$ cat src/rtl/mem_wb_stage_p.sv
// MEM/WB pipeline register with valid/ready handshake, flush, writeback
// decode (loads, R-type incl. MOVZ/MOVN, optional I-type ALU ops),
// a forwarding tap and a retired-instruction counter.
module mem_wb_stage_p #(
  parameter int DATA_W   = 32,
  parameter int REG_AW   = 5,
  parameter int EN_ITYPE = 1,
  parameter int CNT_W    = 16
) (
  input  logic              clk,
  input  logic              resetn,
  input  logic              in_valid,
  output logic              in_ready,
  input  logic              flush,
  input  logic [DATA_W-1:0] PC,
  input  logic [DATA_W-1:0] IR,
  input  logic [DATA_W-1:0] LMD,
  input  logic [DATA_W-1:0] ALUoutput,
  input  logic              MOVZ_cond,
  input  logic              out_ready,
  output logic              out_valid,
  output logic [DATA_W-1:0] o_PC,
  output logic [DATA_W-1:0] o_IR,
  output logic [REG_AW-1:0] wb_addr,
  output logic [DATA_W-1:0] wb_data,
  output logic              reg_wen,
  output logic              fwd_valid,
  output logic [CNT_W-1:0]  retired
);

  localparam logic [5:0] OP_SPECIAL = 6'b000000;
  localparam logic [5:0] OP_LW      = 6'b100011;
  localparam logic [5:0] FN_MOVZ    = 6'b001010;
  localparam logic [5:0] FN_MOVN    = 6'b001011;

  // R-type writes rd; every other format names rt (or a don't-care field).
  function automatic logic [REG_AW-1:0] dec_addr(input logic [31:0] ir);
    if (ir[31:26] == OP_SPECIAL) dec_addr = REG_AW'(ir[15:11]);
    else                         dec_addr = REG_AW'(ir[20:16]);
  endfunction

  // Write enable before the register-0 suppression.
  function automatic logic dec_wen(input logic [31:0] ir, input logic movz_cond);
    logic [5:0] op;
    logic [5:0] fn;
    logic       sh0;
    op  = ir[31:26];
    fn  = ir[5:0];
    sh0 = (ir[10:6] == 5'd0);
    if (op == OP_LW)                        dec_wen = 1'b1;
    else if (op == OP_SPECIAL) begin
      if (sh0 && fn == FN_MOVZ)             dec_wen = movz_cond;
      else if (sh0 && fn == FN_MOVN)        dec_wen = !movz_cond;
      else                                  dec_wen = 1'b1;
    end
    else if (op[5:3] == 3'b001)             dec_wen = (EN_ITYPE != 0);
    else                                    dec_wen = 1'b0;
  endfunction

  logic              vld_p1;
  logic              wen_p1;
  logic [DATA_W-1:0] pc_p1;
  logic [DATA_W-1:0] ir_p1;
  logic [REG_AW-1:0] addr_p1;
  logic [DATA_W-1:0] data_p1;
  logic [CNT_W-1:0]  retired_p1;

  logic              load_p0;
  logic              consume_p0;
  logic [REG_AW-1:0] addr_p0;
  logic              wen_p0;
  logic [DATA_W-1:0] data_p0;

  assign in_ready   = !vld_p1 || out_ready;
  assign load_p0    = in_valid && in_ready && !flush;
  assign consume_p0 = vld_p1 && out_ready && !flush;
  assign addr_p0    = dec_addr(IR[31:0]);
  assign wen_p0     = dec_wen(IR[31:0], MOVZ_cond) && (addr_p0 != '0);
  assign data_p0    = (IR[31:26] == OP_LW) ? LMD : ALUoutput;

  // p0 -> p1: capture on load, retire on consume, flush drops the entry
  always_ff @(posedge clk or posedge resetn) begin
    if (resetn) begin
      vld_p1     <= 1'b0;
      wen_p1     <= 1'b0;
      pc_p1      <= '0;
      ir_p1      <= '0;
      addr_p1    <= '0;
      data_p1    <= '0;
      retired_p1 <= '0;
    end else begin
      if (flush) begin
        vld_p1 <= 1'b0;
        wen_p1 <= 1'b0;
      end else if (load_p0) begin
        vld_p1  <= 1'b1;
        wen_p1  <= wen_p0;
        pc_p1   <= PC;
        ir_p1   <= IR;
        addr_p1 <= addr_p0;
        data_p1 <= data_p0;
      end else if (out_ready) begin
        vld_p1 <= 1'b0;
        wen_p1 <= 1'b0;
      end
      if (consume_p0) retired_p1 <= retired_p1 + CNT_W'(1);
    end
  end

  assign out_valid = vld_p1;
  assign reg_wen   = wen_p1;
  assign fwd_valid = wen_p1;
  assign o_PC      = pc_p1;
  assign o_IR      = ir_p1;
  assign wb_addr   = addr_p1;
  assign wb_data   = data_p1;
  assign retired   = retired_p1;

endmodule

$ cat config.mk
export PLATFORM = ihp-sg13g2
export DESIGN_NAME = mem_wb_stage_p
export DESIGN_NICKNAME = d
export VERILOG_FILES = /design/src/rtl/mem_wb_stage_p.sv
export SDC_FILE = /design/constraint.sdc
export NUM_CORES = 1
export LEC_CHECK = 0
export ABC_AREA = 0
export BUFFER_PORTS_ARGS = -buffer_cell sg13g2_buf_2
export CAP_MARGIN = 20
export CORE_MARGIN = 35
export CORE_UTILIZATION = 47
export CTS_BUF_LIST = sg13g2_buf_16
export DETAILED_ROUTE_END_ITERATION = 7
export HOLD_SLACK_MARGIN = 0.15
export PLACE_DENSITY_LB_ADDON = 0.05
export SLEW_MARGIN = 0
export SYNTH_ARGS = -nofsm -noshare
export SYNTH_HDL_FRONTEND = slang
export SYNTH_SLANG_ARGS = --single-unit
$ cat constraint.sdc
create_clock -name clk -period 3.69 [get_ports clk]
set_clock_uncertainty 0.15 [all_clocks]
set_input_delay 0 -clock clk [delete_from_list [all_inputs] [get_ports clk]]
set_output_delay 0 -clock clk [all_outputs]
set_load 0.03 [all_outputs]
==> Word level (Yosys, flattened, before mapping) <==
Cells that the tools add are included.
{ "op_classes": {"addsub": 1, "n_eq_ne": 4, "n_mux": 12, "bitwise_logic": 1, "n_reduce_logical": 16} }
{ "ops": {"columns": ["operator", "count"], "rows": [
  ["$mux W32", 1],
  ["$add A16 B1 Y16 const B", 1],
  ["$eq A6 B4 Y1 const B", 2],
  ["$mux W1", 10],
  ["$logic_and A1 B1 Y1", 7],
  ["$eq A6 B6 Y1 const B", 1],
  ["$logic_not A6 Y1", 1],
  ["$logic_not A5 Y1", 1],
  ["$mux W5", 1],
  ["$reduce_bool A5 Y1", 1],
  ["$eq A3 B1 Y1 const B", 1],
  ["$logic_not A1 Y1", 3],
  ["$reduce_bool A3 Y1", 1],
  ["$reduce_and A2 Y1", 1],
  ["$logic_or A1 B1 Y1", 1],
  ["$not A1 Y1", 1]
]} }
{ "word_totals": {"reg_bits": 119} }

==> Longest topological paths before layout <==
Gate-level depths: netlist of the first run.
{ "depth": {"ltp_word": 9, "ltp_mapped": 7, "ltp_nobuf": 5} }

==> Worst setup path before layout of the first run <==
No wires, ideal clock.
{ "synth_path": {"path_kind": "flip-flop to flip-flop", "start": "register vld_p1 (netlist: out_valid)", "end": "register retired_p1[15] (netlist: retired[15])", "setup_time_ns": 0.126, "arrival_ns": 1.179, "t_required_ns": 3.414, "path_slack_ns": 2.236, "path_stages_with_launch": 8, "n_path_buf": 2, "path_cell_list": "dfrbpq_1 nand3b_1 buf_4 nor4_2 and3_1 buf_8 nand4_1 xnor2_1"} }
{ "synth_between": {"elab_chain_len": 2} }
{ "synth_lines": {"columns": ["element", "line", "text"], "rows": [
  ["start, declared", "60", "logic vld_p1;"],
  ["start signal, assigned", "84", "vld_p1 <= 1'b0;"],
  ["start signal, assigned", "93", "vld_p1 <= 1'b0;"],
  ["start signal, assigned", "96", "vld_p1 <= 1'b1;"],
  ["$logic_and A1 B1 Y1 (2 in a row)", "76", "assign consume_p0 = vld_p1 && out_ready && !flush;"],
  ["end signal, assigned", "106", "if (consume_p0) retired_p1 <= retired_p1 + CNT_W'(1);"],
  ["end, declared", "66", "logic [CNT_W-1:0] retired_p1;"]
]} }
Every way passes these cells.
A chain may end at the register's enable or synchronous reset.

==> Worst setup path in the final report of the first run <==
{ "layout_path": {"start": "input IR[30]", "end": "register data_p1[26] (netlist: wb_data[26])"} }
{ "layout_between": {"elab_chain_len": 2} }
{ "layout_lines": {"columns": ["element", "line", "text"], "rows": [
  ["start, declared", "16", "input logic [DATA_W-1:0] IR,"],
  ["$eq A6 B6 Y1", "79", "assign data_p0 = (IR[31:26] == OP_LW) ? LMD : ALUoutput;"],
  ["$mux W32", "79", null],
  ["end signal, assigned", "101", "data_p1 <= data_p0;"],
  ["end, declared", "65", "logic [DATA_W-1:0] data_p1;"]
]} }
Every way passes these cells.

==> out/results.tsv, run 1 <==
stage	metric	value	unit
run_status	status	finished with violations	
run_status	violations	max-fanout violations	
routing	wl_metal3	13990	microns
synth	syn_inst	345	
synth	syn_area_per_cell	26.70	sq um
final_layout	fill_cells	457	
worst_setup_path	crit_path_start_kind	primary input	
final_layout	fin_util	89.46	%
placed_design	dp_hpwl	21630	microns
timing	setup_viol	0	
timing	slew_headroom	77.38	%
worst_setup_path	worstPathRequired	3.70	ns
min_path	hold_class	flip-flop to flip-flop	
routing	highest_layer	Metal5	
global_routing	grt_pass1_vias	4867	
synth	synth_seq_cells	119	
worst_setup_path	crit_fanout	8	
die	dieArea	0.04409	sq mm
routing	via_count	4911	
placed_design	portBuffers	254	
routing	drtPass1Iterations	5	
worst_setup_path	path_class	primary input to flip-flop	
clock_network	insertion_delay	0.28	ns
flow_run	maxCapViolCount	0	
power	irDropWorstVdd	11550	uV
worst_setup_path	crit_family	buffers and inverters	
die	die_w	210.0	microns
timing	rsz0062_at_grt	false	
die	core_area	0.01901	sq mm
timing	clock.fmax	422.4	MHz
placed_design	gp_congestion	0.6083	
timing	final.setup.tns	0	ns
timing	drv_fanout	1	
worst_setup_path	worst_ep_arrival_time	2.38	ns
timing	tightest_slew	0.5671	ns
routing	wirelength	34770	microns
clock_network	hold_buffers	137	
final_layout	syn_to_final_growth	84.63	%
final_layout	drive_gt1_share	35.14	%
synth	synth_nets	479	
timing	hold_violations	0	
placed_design	place_inst	616	
clock_network	cts_root_buf	buf_16	
synth	ys_types	24	
timing	fin_crit_sh	64.15	%
final_layout	nNetsFinal	992	
clock_network	cts_buffers	49	
synth	yosysTopAreaCellShare	63.30	%
clock_network	cts_tree	done	
synth	yosysSeqAreaShare	63.30	%
clock_network	cts_max_level	5	
global_routing	antenna_found_initial	2	
timing	maxSlewViolCount	0	
clock_network	cts_resized	0	
routing	metal2Wirelength	19680	microns
routing	route.metal4.wl	1084	microns
routing	wl_per_cell	40.15	microns
routing	drc	0	
routing	vias_per_cell	5.671	
worst_setup_path	cp-end-kind	flip-flop	
clock_network	clock_path_buffers	3	
worst_setup_path	worst-path-buf-inv	6	
worst_setup_path	slowest_stage	nor3_1	
global_routing	overflow	0	
synth	yosysWarnings	1	
synth	yosys.area.top_type	dfrbpq_1	
die	initial_utilization	48.45	%
power	power_density	318.5	mW/mm^2
timing	fin_crit	2.367	ns
routing	drt_iter0_drc	325	
synth	synth.area.top_cells	dfrbpq_1, mux2_1, xnor2_1	
synth	syn_area	0.009210	sq mm
die	taps	0	
die	ioPinCount	255	
worst_setup_path	crit_chain	dlygate4sd3_1 -> buf_2 -> inv_1 -> nand4_1 -> nor3_1 -> buf_1 -> buf_1 -> mux2_1 -> dlygate4sd3_1 -> mux2_1	
global_routing	grt_pass1_wl	45200	microns
worst_setup_path	slowest_delay	0.46	ns
global_routing	grt_max_degree	17	
power	total_leakage_power	361.9	nW
clock_network	numClockSinks	119	
clock_network	cts_setup_buffers	0	
clock_network	worst_setup_hold_path_clk_slew	0.02	ns
die	rows	36	
routing	antenna_left	0	
die	die_h	210.0	microns
final_layout	final_cells	866	
global_routing	grt_usage	9.543	%
==> power by group <==
| part | internal, mW | switching, mW |
|---|---|---|
| clock | 1.93 | 0.624 |
| combinational | 0.379 | 0.411 |
| sequential | 1.99 | 0.0879 |
| total | 4.29 | 1.12 |
==> cells in the final DEF, fill, tap and decap left out <==
master,count
a21oi_1,1
a221oi_1,1
and2_1,1
and3_1,2
and4_1,1
antennanp,1
buf_1,36
buf_16,49
buf_2,254
dfrbpq_1,119
dlygate4sd3_1,191
inv_1,18
mux2_1,137
nand2_1,9
nand2b_1,2
nand3_1,4
nand3b_1,2
nand4_1,5
nor2_1,4
nor3_1,3
nor4_1,5
nor4_2,1
o21ai_1,3
xnor2_1,11
xor2_1,6
==> stage by stage <==
stage,setup WS (ns),power [mW],instance area [sq um],hold slack (ns)
finish,1.323,5.417,17000,0.1509
global route,1.182,5.545,17000,0.1563
CTS,1.422,5.345,16120,-0.1745
detailed placement,1.865,2.713,11610,-0.01171
global placement,1.909,2.709,11610,-0.01222
floorplan,1.293,2.426,9210,-0.09728
==> routing by layer <==
layer   vias up  track usage (%)
Metal1     2355                -
Metal2     2418            24.92
Metal3      136            14.20
Metal4        2           0.1939
Metal5        -                0
==> registers in the layout (all words and copies together), names as in the netlist <==
| name | flops |
|---|---|
| retired | 16 |
| wb_data | 32 |
| out_valid | 1 |
| o_PC | 32 |
| wb_addr | 5 |
| fwd_valid | 1 |
| o_IR | 32 |
==> path summary, 6_finish.rpt <==
kind	startpoint	endpoint	slack [ns]	cells after the start
max	IR[30]	wb_data[26]$_DFFE_PP0P_	1.32	10
min	retired[10]$_DFFE_PP0P_	retired[10]$_DFFE_PP0P_	0.15	1
max reg2reg	out_valid$_DFFE_PP0P_	o_PC[31]$_DFFE_PP0P_	1.74	7
min reg2reg	retired[10]$_DFFE_PP0P_	retired[10]$_DFFE_PP0P_	0.15	1
max in group asynchronous	resetn	o_PC[1]$_DFFE_PP0P_	1.96	7
min in group asynchronous	resetn	wb_data[18]$_DFFE_PP0P_	0.30	3
==> cell type report <==
type,count,area (sq um),share of cell area (%)
flip-flops and latches,119,5830,34.28
repair buffers,481,5685,33.43
multi-input cells,198,3164,18.61
clock buffers,49,2223,13.07
clock inverters,9,48.99,0.2881
inverters,9,48.99,0.2881
diodes,1,5.443,0.03201
==> cell usage after synthesis <==
master / count
o21ai_1: 3
buf_1: 14
nor2_1: 4
and3_1: 2
nand3_1: 4
inv_1: 9
and4_1: 1
nand3b_1: 2
a221oi_1: 1
dfrbpq_1: 119
buf_8: 1
nand2_1: 9
buf_4: 1
nor4_2: 1
a21oi_1: 1
xor2_1: 6
mux2_1: 137
nor4_1: 5
buf_2: 3
nand4_1: 5
nor3_1: 3
nand2b_1: 2
and2_1: 1
xnor2_1: 11
==> logic make-up (layout without fill, tap and decap cells) <==
logic type             Yosys count  in the layout  synth area share, %
AO/OA/AOI/OAI                    5              5               0.5516
XOR/XNOR                        17             17                2.679
buffers and inverters           28            548                2.344
flip-flops                     119            119                63.30
multiplexers                   137            137                26.99
other                            0              1                    0
AND/OR/NAND/NOR                 39             39                4.137
(Power assumes the default switching activity.)
==> inputs of run 2 (changes only) <==
==> constraint.sdc (replaced) <==
create_clock -name clk -period 2.2 [get_ports clk]
set_clock_uncertainty 0.15 [all_clocks]
set_input_delay 0 -clock clk [delete_from_list [all_inputs] [get_ports clk]]
set_output_delay 0 -clock clk [all_outputs]
set_load 0.03 [all_outputs]
==> run 2 against run 1 <==
  * The run still ends with max-fanout violations unresolved
  * Count of clock-buffer cells in the layout unchanged
  * Core utilization rose by 0.53 points
  * Hold slack better by 0.0023 ns
  * Die area unchanged
  * Global-route usage grew 0.26 points
  * Worst setup slack got worse by 1.1 ns
  * Register-to-register slack worse by 1.4 ns
  * Combinational power rose by 73%
  * Design area increased by 0.60%
  * Sequential share of layout area down 0.20 points
  * First-iteration DRC count grew 51%
  * Critical path type unchanged
  * Critical endpoint is now wb_data[25]$_DFFE_PP0P_
==> out/results.tsv, run 2 (synthesis gave the netlist of run 1 again) <==
stage	metric	value	unit
clock_network	insertion_delay	0.28	ns
clock_network	cts_buffers	49	
power	power_density	537.7	mW/mm^2
worst_setup_path	worst-path-buf-inv	6	
timing	whs	0.1532	ns
die	ioPinCount	255	
min_path	hold_class	flip-flop to flip-flop	
final_layout	final_cells	874	
final_layout	diodes	0	
final_layout	nNetsFinal	1001	
worst_setup_path	r2r_setup_slack	0.32	ns
die	taps	0	
global_routing	grt_pass1_wl	46680	microns
timing	tightest_slew	0.3317	ns
min_path	hold-path-endpoint	retired[4]$_DFFE_PP0P_	
timing	drv_fanout	1	
worst_setup_path	crit_chain	dlygate4sd3_1 -> buf_2 -> inv_1 -> nand4_1 -> nor3_1 -> buf_1 -> buf_1 -> mux2_1 -> dlygate4sd3_1 -> mux2_1	
timing	setup_viol	0	
routing	wl_per_cell	43.76	microns
routing	drc	0	
worst_setup_path	r2r_start	out_valid$_DFFE_PP0P_	
min_path	hold_depth	1	
global_routing	grt_max_degree	17	
global_routing	antenna_found_initial	1	
timing	fin_crit_sh	90.44	%
routing	antenna_left	0	
final_layout	drive_gt1_share	35.13	%
routing	drtPass1Iterations	5	
power	total_leakage_power	363.9	nW
routing	vias_per_cell	6.145	
die	dieArea	0.04409	sq mm
final_layout	mostFrequentLayoutCells	buf_2, dlygate4sd3_1, mux2_1, dfrbpq_1, buf_16	
timing	slew_headroom	86.77	%
clock_network	cts_root_buf	buf_16	
worst_setup_path	crit_cells	10	
placed_design	dp_hpwl	22210	microns
worst_setup_path	worstPathRequired	2.21	ns
clock_network	worst_setup_hold_path_clk_slew	0.02	ns
power	irDropWorstVdd	7935	uV
routing	drt_iter0_drc	491	
final_layout	layout_commonest_cell	buf_2	
flow_run	maxCapViolCount	0	
timing	clock.fmax	502.6	MHz
placed_design	portBuffers	254	
worst_setup_path	worst_ep_arrival_time	2.00	ns
min_path	min_from	retired[4]$_DFFE_PP0P_	
worst_setup_path	crit_family	buffers and inverters	
timing	rsz0062_at_grt	false	
timing	maxSlewViolCount	0	
placed_design	place_inst	621	
placed_design	gp_congestion	0.6132	
run_status	status	finished with violations	
worst_setup_path	crit_fanout	8	
die	core_area	0.01901	sq mm
timing	final.setup.tns	0	ns
worst_setup_path	ff2ff_path_depth	7	
die	die_h	210.0	microns
worst_setup_path	slowest_delay	0.39	ns
final_layout	syn_to_final_growth	85.74	%
clock_network	cts_tree	done	
clock_network	clock_path_buffers	3	
worst_setup_path	slowest_stage	dlygate4sd3_1	
die	initial_utilization	48.45	%
global_routing	grt_usage	9.803	%
die	die_w	210.0	microns
routing	wirelength	38240	microns
worst_setup_path	cp-end-kind	flip-flop	
die	rows	36	
clock_network	numClockSinks	119	
worst_setup_path	crit_path_start_kind	primary input	
worst_setup_path	path_class	primary input to flip-flop	
worst_setup_path	r2r_end	fwd_valid$_DFFE_PP0P_	
timing	hold_violations	0	
global_routing	grt_pass1_vias	4986	
clock_network	cts_max_level	5	
final_layout	fill_cells	414	
routing	via_count	5371	
global_routing	overflow	0	
run_status	violations	max-fanout violations	
timing	fin_crit	1.990	ns
==> run 2: cell types whose count changed in the layout (fill, tap and decap cells not counted), sizes merged <==
cell	delta
buf	+5
dlygate4sd3	+4
antennanp	-1
==> run 2: what timing repair did <==
item                                   in CTS  in global routing
gates resized for setup                     0                  0
setup buffers                               0                  0
endpoints found under the hold margin     149                 29
hold buffers                              138                 57
==> run 2: how the worst max path moves through the flow <==
stage,startpoint,end,slack [ns]
after floorplan,out_valid$_DFFE_PP0P_,retired[15]$_DFFE_PP0P_,0.75
after global placement,out_valid$_DFFE_PP0P_,o_PC[15]$_DFFE_PP0P_,0.78
after detailed placement,out_valid$_DFFE_PP0P_,o_PC[10]$_DFFE_PP0P_,0.69
after CTS,IR[30],wb_data[9]$_DFFE_PP0P_,0.31
after global routing,IR[30],wb_data[25]$_DFFE_PP0P_,0.08
final,IR[30],wb_data[25]$_DFFE_PP0P_,0.21
==> run 2: layout make-up <==
type | count | area [sq um] | share of cell area [%]
Timing Repair Buffer | 490 | 5790 | 33.85
Multi-Input combinational cell | 198 | 3164 | 18.50
Inverter | 9 | 50.80 | 0.2970
Sequential cell | 119 | 5830 | 34.08
Clock buffer | 49 | 2223 | 12.99
Clock inverter | 9 | 48.99 | 0.2864
==> run 2: power breakdown <==
part	internal, mW	switching, mW
sequential	3.33	0.161
clock	3.23	1.10
combinational	0.646	0.721
total	7.21	1.98
==> run 2: stage by stage <==
step                area, sq um  power [mW]  setup slack [ns]  utilization, %
finish                    17110       9.198            0.2104           90.00
global route              17110       9.404           0.07860           90.00
CTS                       16180       8.992            0.3137           85.10
detailed placement        11650       4.557            0.6910           61.29
global placement          11650       4.541            0.7846           61.29
floorplan                  9212       4.056            0.7456               -
==> run 2: layer usage <==
layer   global-route usage, %  share of wire, %  wire, microns
Metal2                  26.47                57          21920
Metal4                0.07756               4.9           1869
Metal3                  13.99                38          14440
Metal5                      0             0.037             14
==> inputs of run 3 (changes only) <==
--- a/config.mk
+++ b/config.mk
@@ -6,7 +6,7 @@
 export NUM_CORES = 1
 export LEC_CHECK = 0
 export ABC_AREA = 0
-export BUFFER_PORTS_ARGS = -buffer_cell sg13g2_buf_2
+export BUFFER_PORTS_ARGS = -buffer_cell sg13g2_buf_4
 export CAP_MARGIN = 20
 export CORE_MARGIN = 35
 export CORE_UTILIZATION = 47
==> run 3 against run 2 <==
  * The flow still finishes with violations (max-fanout violations)
  * Combinational power is 15% higher
  * Wire length is 14% higher
  * Highest routed layer is now Metal4
  * Critical endpoint is now wb_data[20]$_DFFE_PP0P_
  * Count of clock-buffer cells in the layout stayed put
  * Maximum frequency is 4.9% lower
  * Largest power group unchanged
  * Global-route usage is 1.0 points higher
  * Core utilization is 5.8 points higher
  * Via count is 5.9% higher
  * Sequential power hardly changed
  * Register-to-register slack worse by 0.04 ns
==> out/results.tsv, run 3 (synthesis gave the netlist of run 1 again) <==
stage	metric	value	unit
die	rows	36	
clock_network	cts_setup_buffers	0	
clock_network	insertion_delay	0.29	ns
routing	vias_per_cell	6.639	
timing	clock.fmax	477.8	MHz
worst_setup_path	worstPathRequired	2.21	ns
worst_setup_path	path_class	primary input to flip-flop	
final_layout	syn_to_final_growth	97.73	%
clock_network	cts_resized	0	
die	ioPinCount	255	
min_path	hold_class	flip-flop to flip-flop	
run_status	status	finished with violations	
global_routing	grt_max_degree	17	
final_layout	nNetsFinal	984	
routing	wl_per_cell	50.69	microns
final_layout	drive_gt1_share	35.82	%
timing	setup_viol	0	
power	total_leakage_power	346.1	nW
timing	final.setup.tns	0	ns
clock_network	numClockSinks	119	
timing	rsz0062_at_grt	false	
final_layout	diodes	0	
timing	maxSlewViolCount	0	
clock_network	cts_tree	done	
worst_setup_path	crit_path_start_kind	primary input	
timing	drv_fanout	1	
die	die_h	210.0	microns
global_routing	grt_usage	10.84	%
global_routing	antenna_found_initial	0	
power	power_density	523.7	mW/mm^2
timing	hold_violations	0	
power	irDropWorstVdd	8034	uV
clock_network	worst_setup_hold_path_clk_slew	0.02	ns
die	die_w	210.0	microns
clock_network	hold_buffers	138	
routing	wirelength	43440	microns
die	taps	0	
timing	fin_crit_sh	95.13	%
global_routing	grt_pass1_vias	5157	
run_status	violations	max-fanout violations	
clock_network	cts_root_buf	buf_16	
placed_design	dp_hpwl	22660	microns
routing	via_count	5690	
global_routing	overflow	0	
placed_design	portBuffers	254	
clock_network	clock_path_buffers	3	
flow_run	maxCapViolCount	0	
worst_setup_path	cp-end-kind	flip-flop	
routing	drt_iter0_drc	607	
routing	drtPass1Iterations	5	
die	dieArea	0.04409	sq mm
timing	tightest_slew	0.3549	ns
power	finalPower	9.536	mW
timing	slew_headroom	85.85	%
timing	whs	0.1662	ns
clock_network	cts_max_level	5	
placed_design	gp_congestion	0.6106	
die	initial_utilization	48.45	%
routing	antenna_left	0	
worst_setup_path	crit_fanout	8	
global_routing	grt_pass1_wl	51180	microns
routing	drc	0	
timing	fin_crit	2.093	ns
worst_setup_path	worst_ep_arrival_time	2.11	ns
final_layout	mostFrequentLayoutCells	buf_4, dlygate4sd3_1, mux2_1, dfrbpq_1, buf_16	
final_layout	layout_commonest_cell	buf_4	
clock_network	cts_buffers	49	
die	core_area	0.01901	sq mm
-- run 3: report_power, final --
| part | switching (mW) | internal, mW | total, mW |
|---|---|---|---|
| sequential | 0.198 | 3.33 | 3.53 |
| combinational | 0.760 | 0.819 | 1.58 |
| clock | 1.19 | 3.23 | 4.42 |
-- run 3: layout make-up --
cell class	count	area, sq um
Clock inverter	9	48.99
Timing Repair Buffer	473	6895
Fill cell	245	796.5
Clock buffer	49	2223
Multi-Input combinational cell	198	3164
Inverter	9	50.80
Sequential cell	119	5830
-- run 3: through the flow --
stage	cells	util, %	setup slack, ns	area (sq um)
final	857	95.81	0.1072	18210
after global routing	857	95.81	0.04581	18210
after CTS	817	92.37	0.2670	17560
after detailed placement	621	68.57	0.6831	13030
after global placement	621	68.57	0.7689	13030
after floorplan	345	-	0.7456	9212
-- run 3: metal layers --
metal | part of all wire [%] | track usage [%] | wire (microns)
Metal5 | 0 | 0 | 0
Metal4 | 7.2 | 0.3296 | 3126
Metal3 | 37 | 15.23 | 16070
Metal2 | 56 | 29.34 | 24250
-- run 3: final timing paths --
kind	from	end	slack, ns	cells after the start
min in group asynchronous	resetn	o_PC[27]$_DFFE_PP0P_	0.40	4
max	IR[30]	wb_data[20]$_DFFE_PP0P_	0.11	10
max reg2reg	out_valid$_DFFE_PP0P_	retired[15]$_DFFE_PP0P_	0.28	5
min reg2reg	retired[11]$_DFFE_PP0P_	retired[11]$_DFFE_PP0P_	0.17	1
min	retired[11]$_DFFE_PP0P_	retired[11]$_DFFE_PP0P_	0.17	1
max in group asynchronous	resetn	o_PC[19]$_DFFE_PP0P_	0.80	6
-- run 3: worst max-delay path, cell delays in order --
cell,delay [ns]
dlygate4sd3_1,0.39
buf_4,0.10
inv_1,0.05
nand4_1,0.10
nor3_1,0.14
buf_1,0.24
buf_1,0.29
mux2_1,0.24
dlygate4sd3_1,0.43
mux2_1,0.13
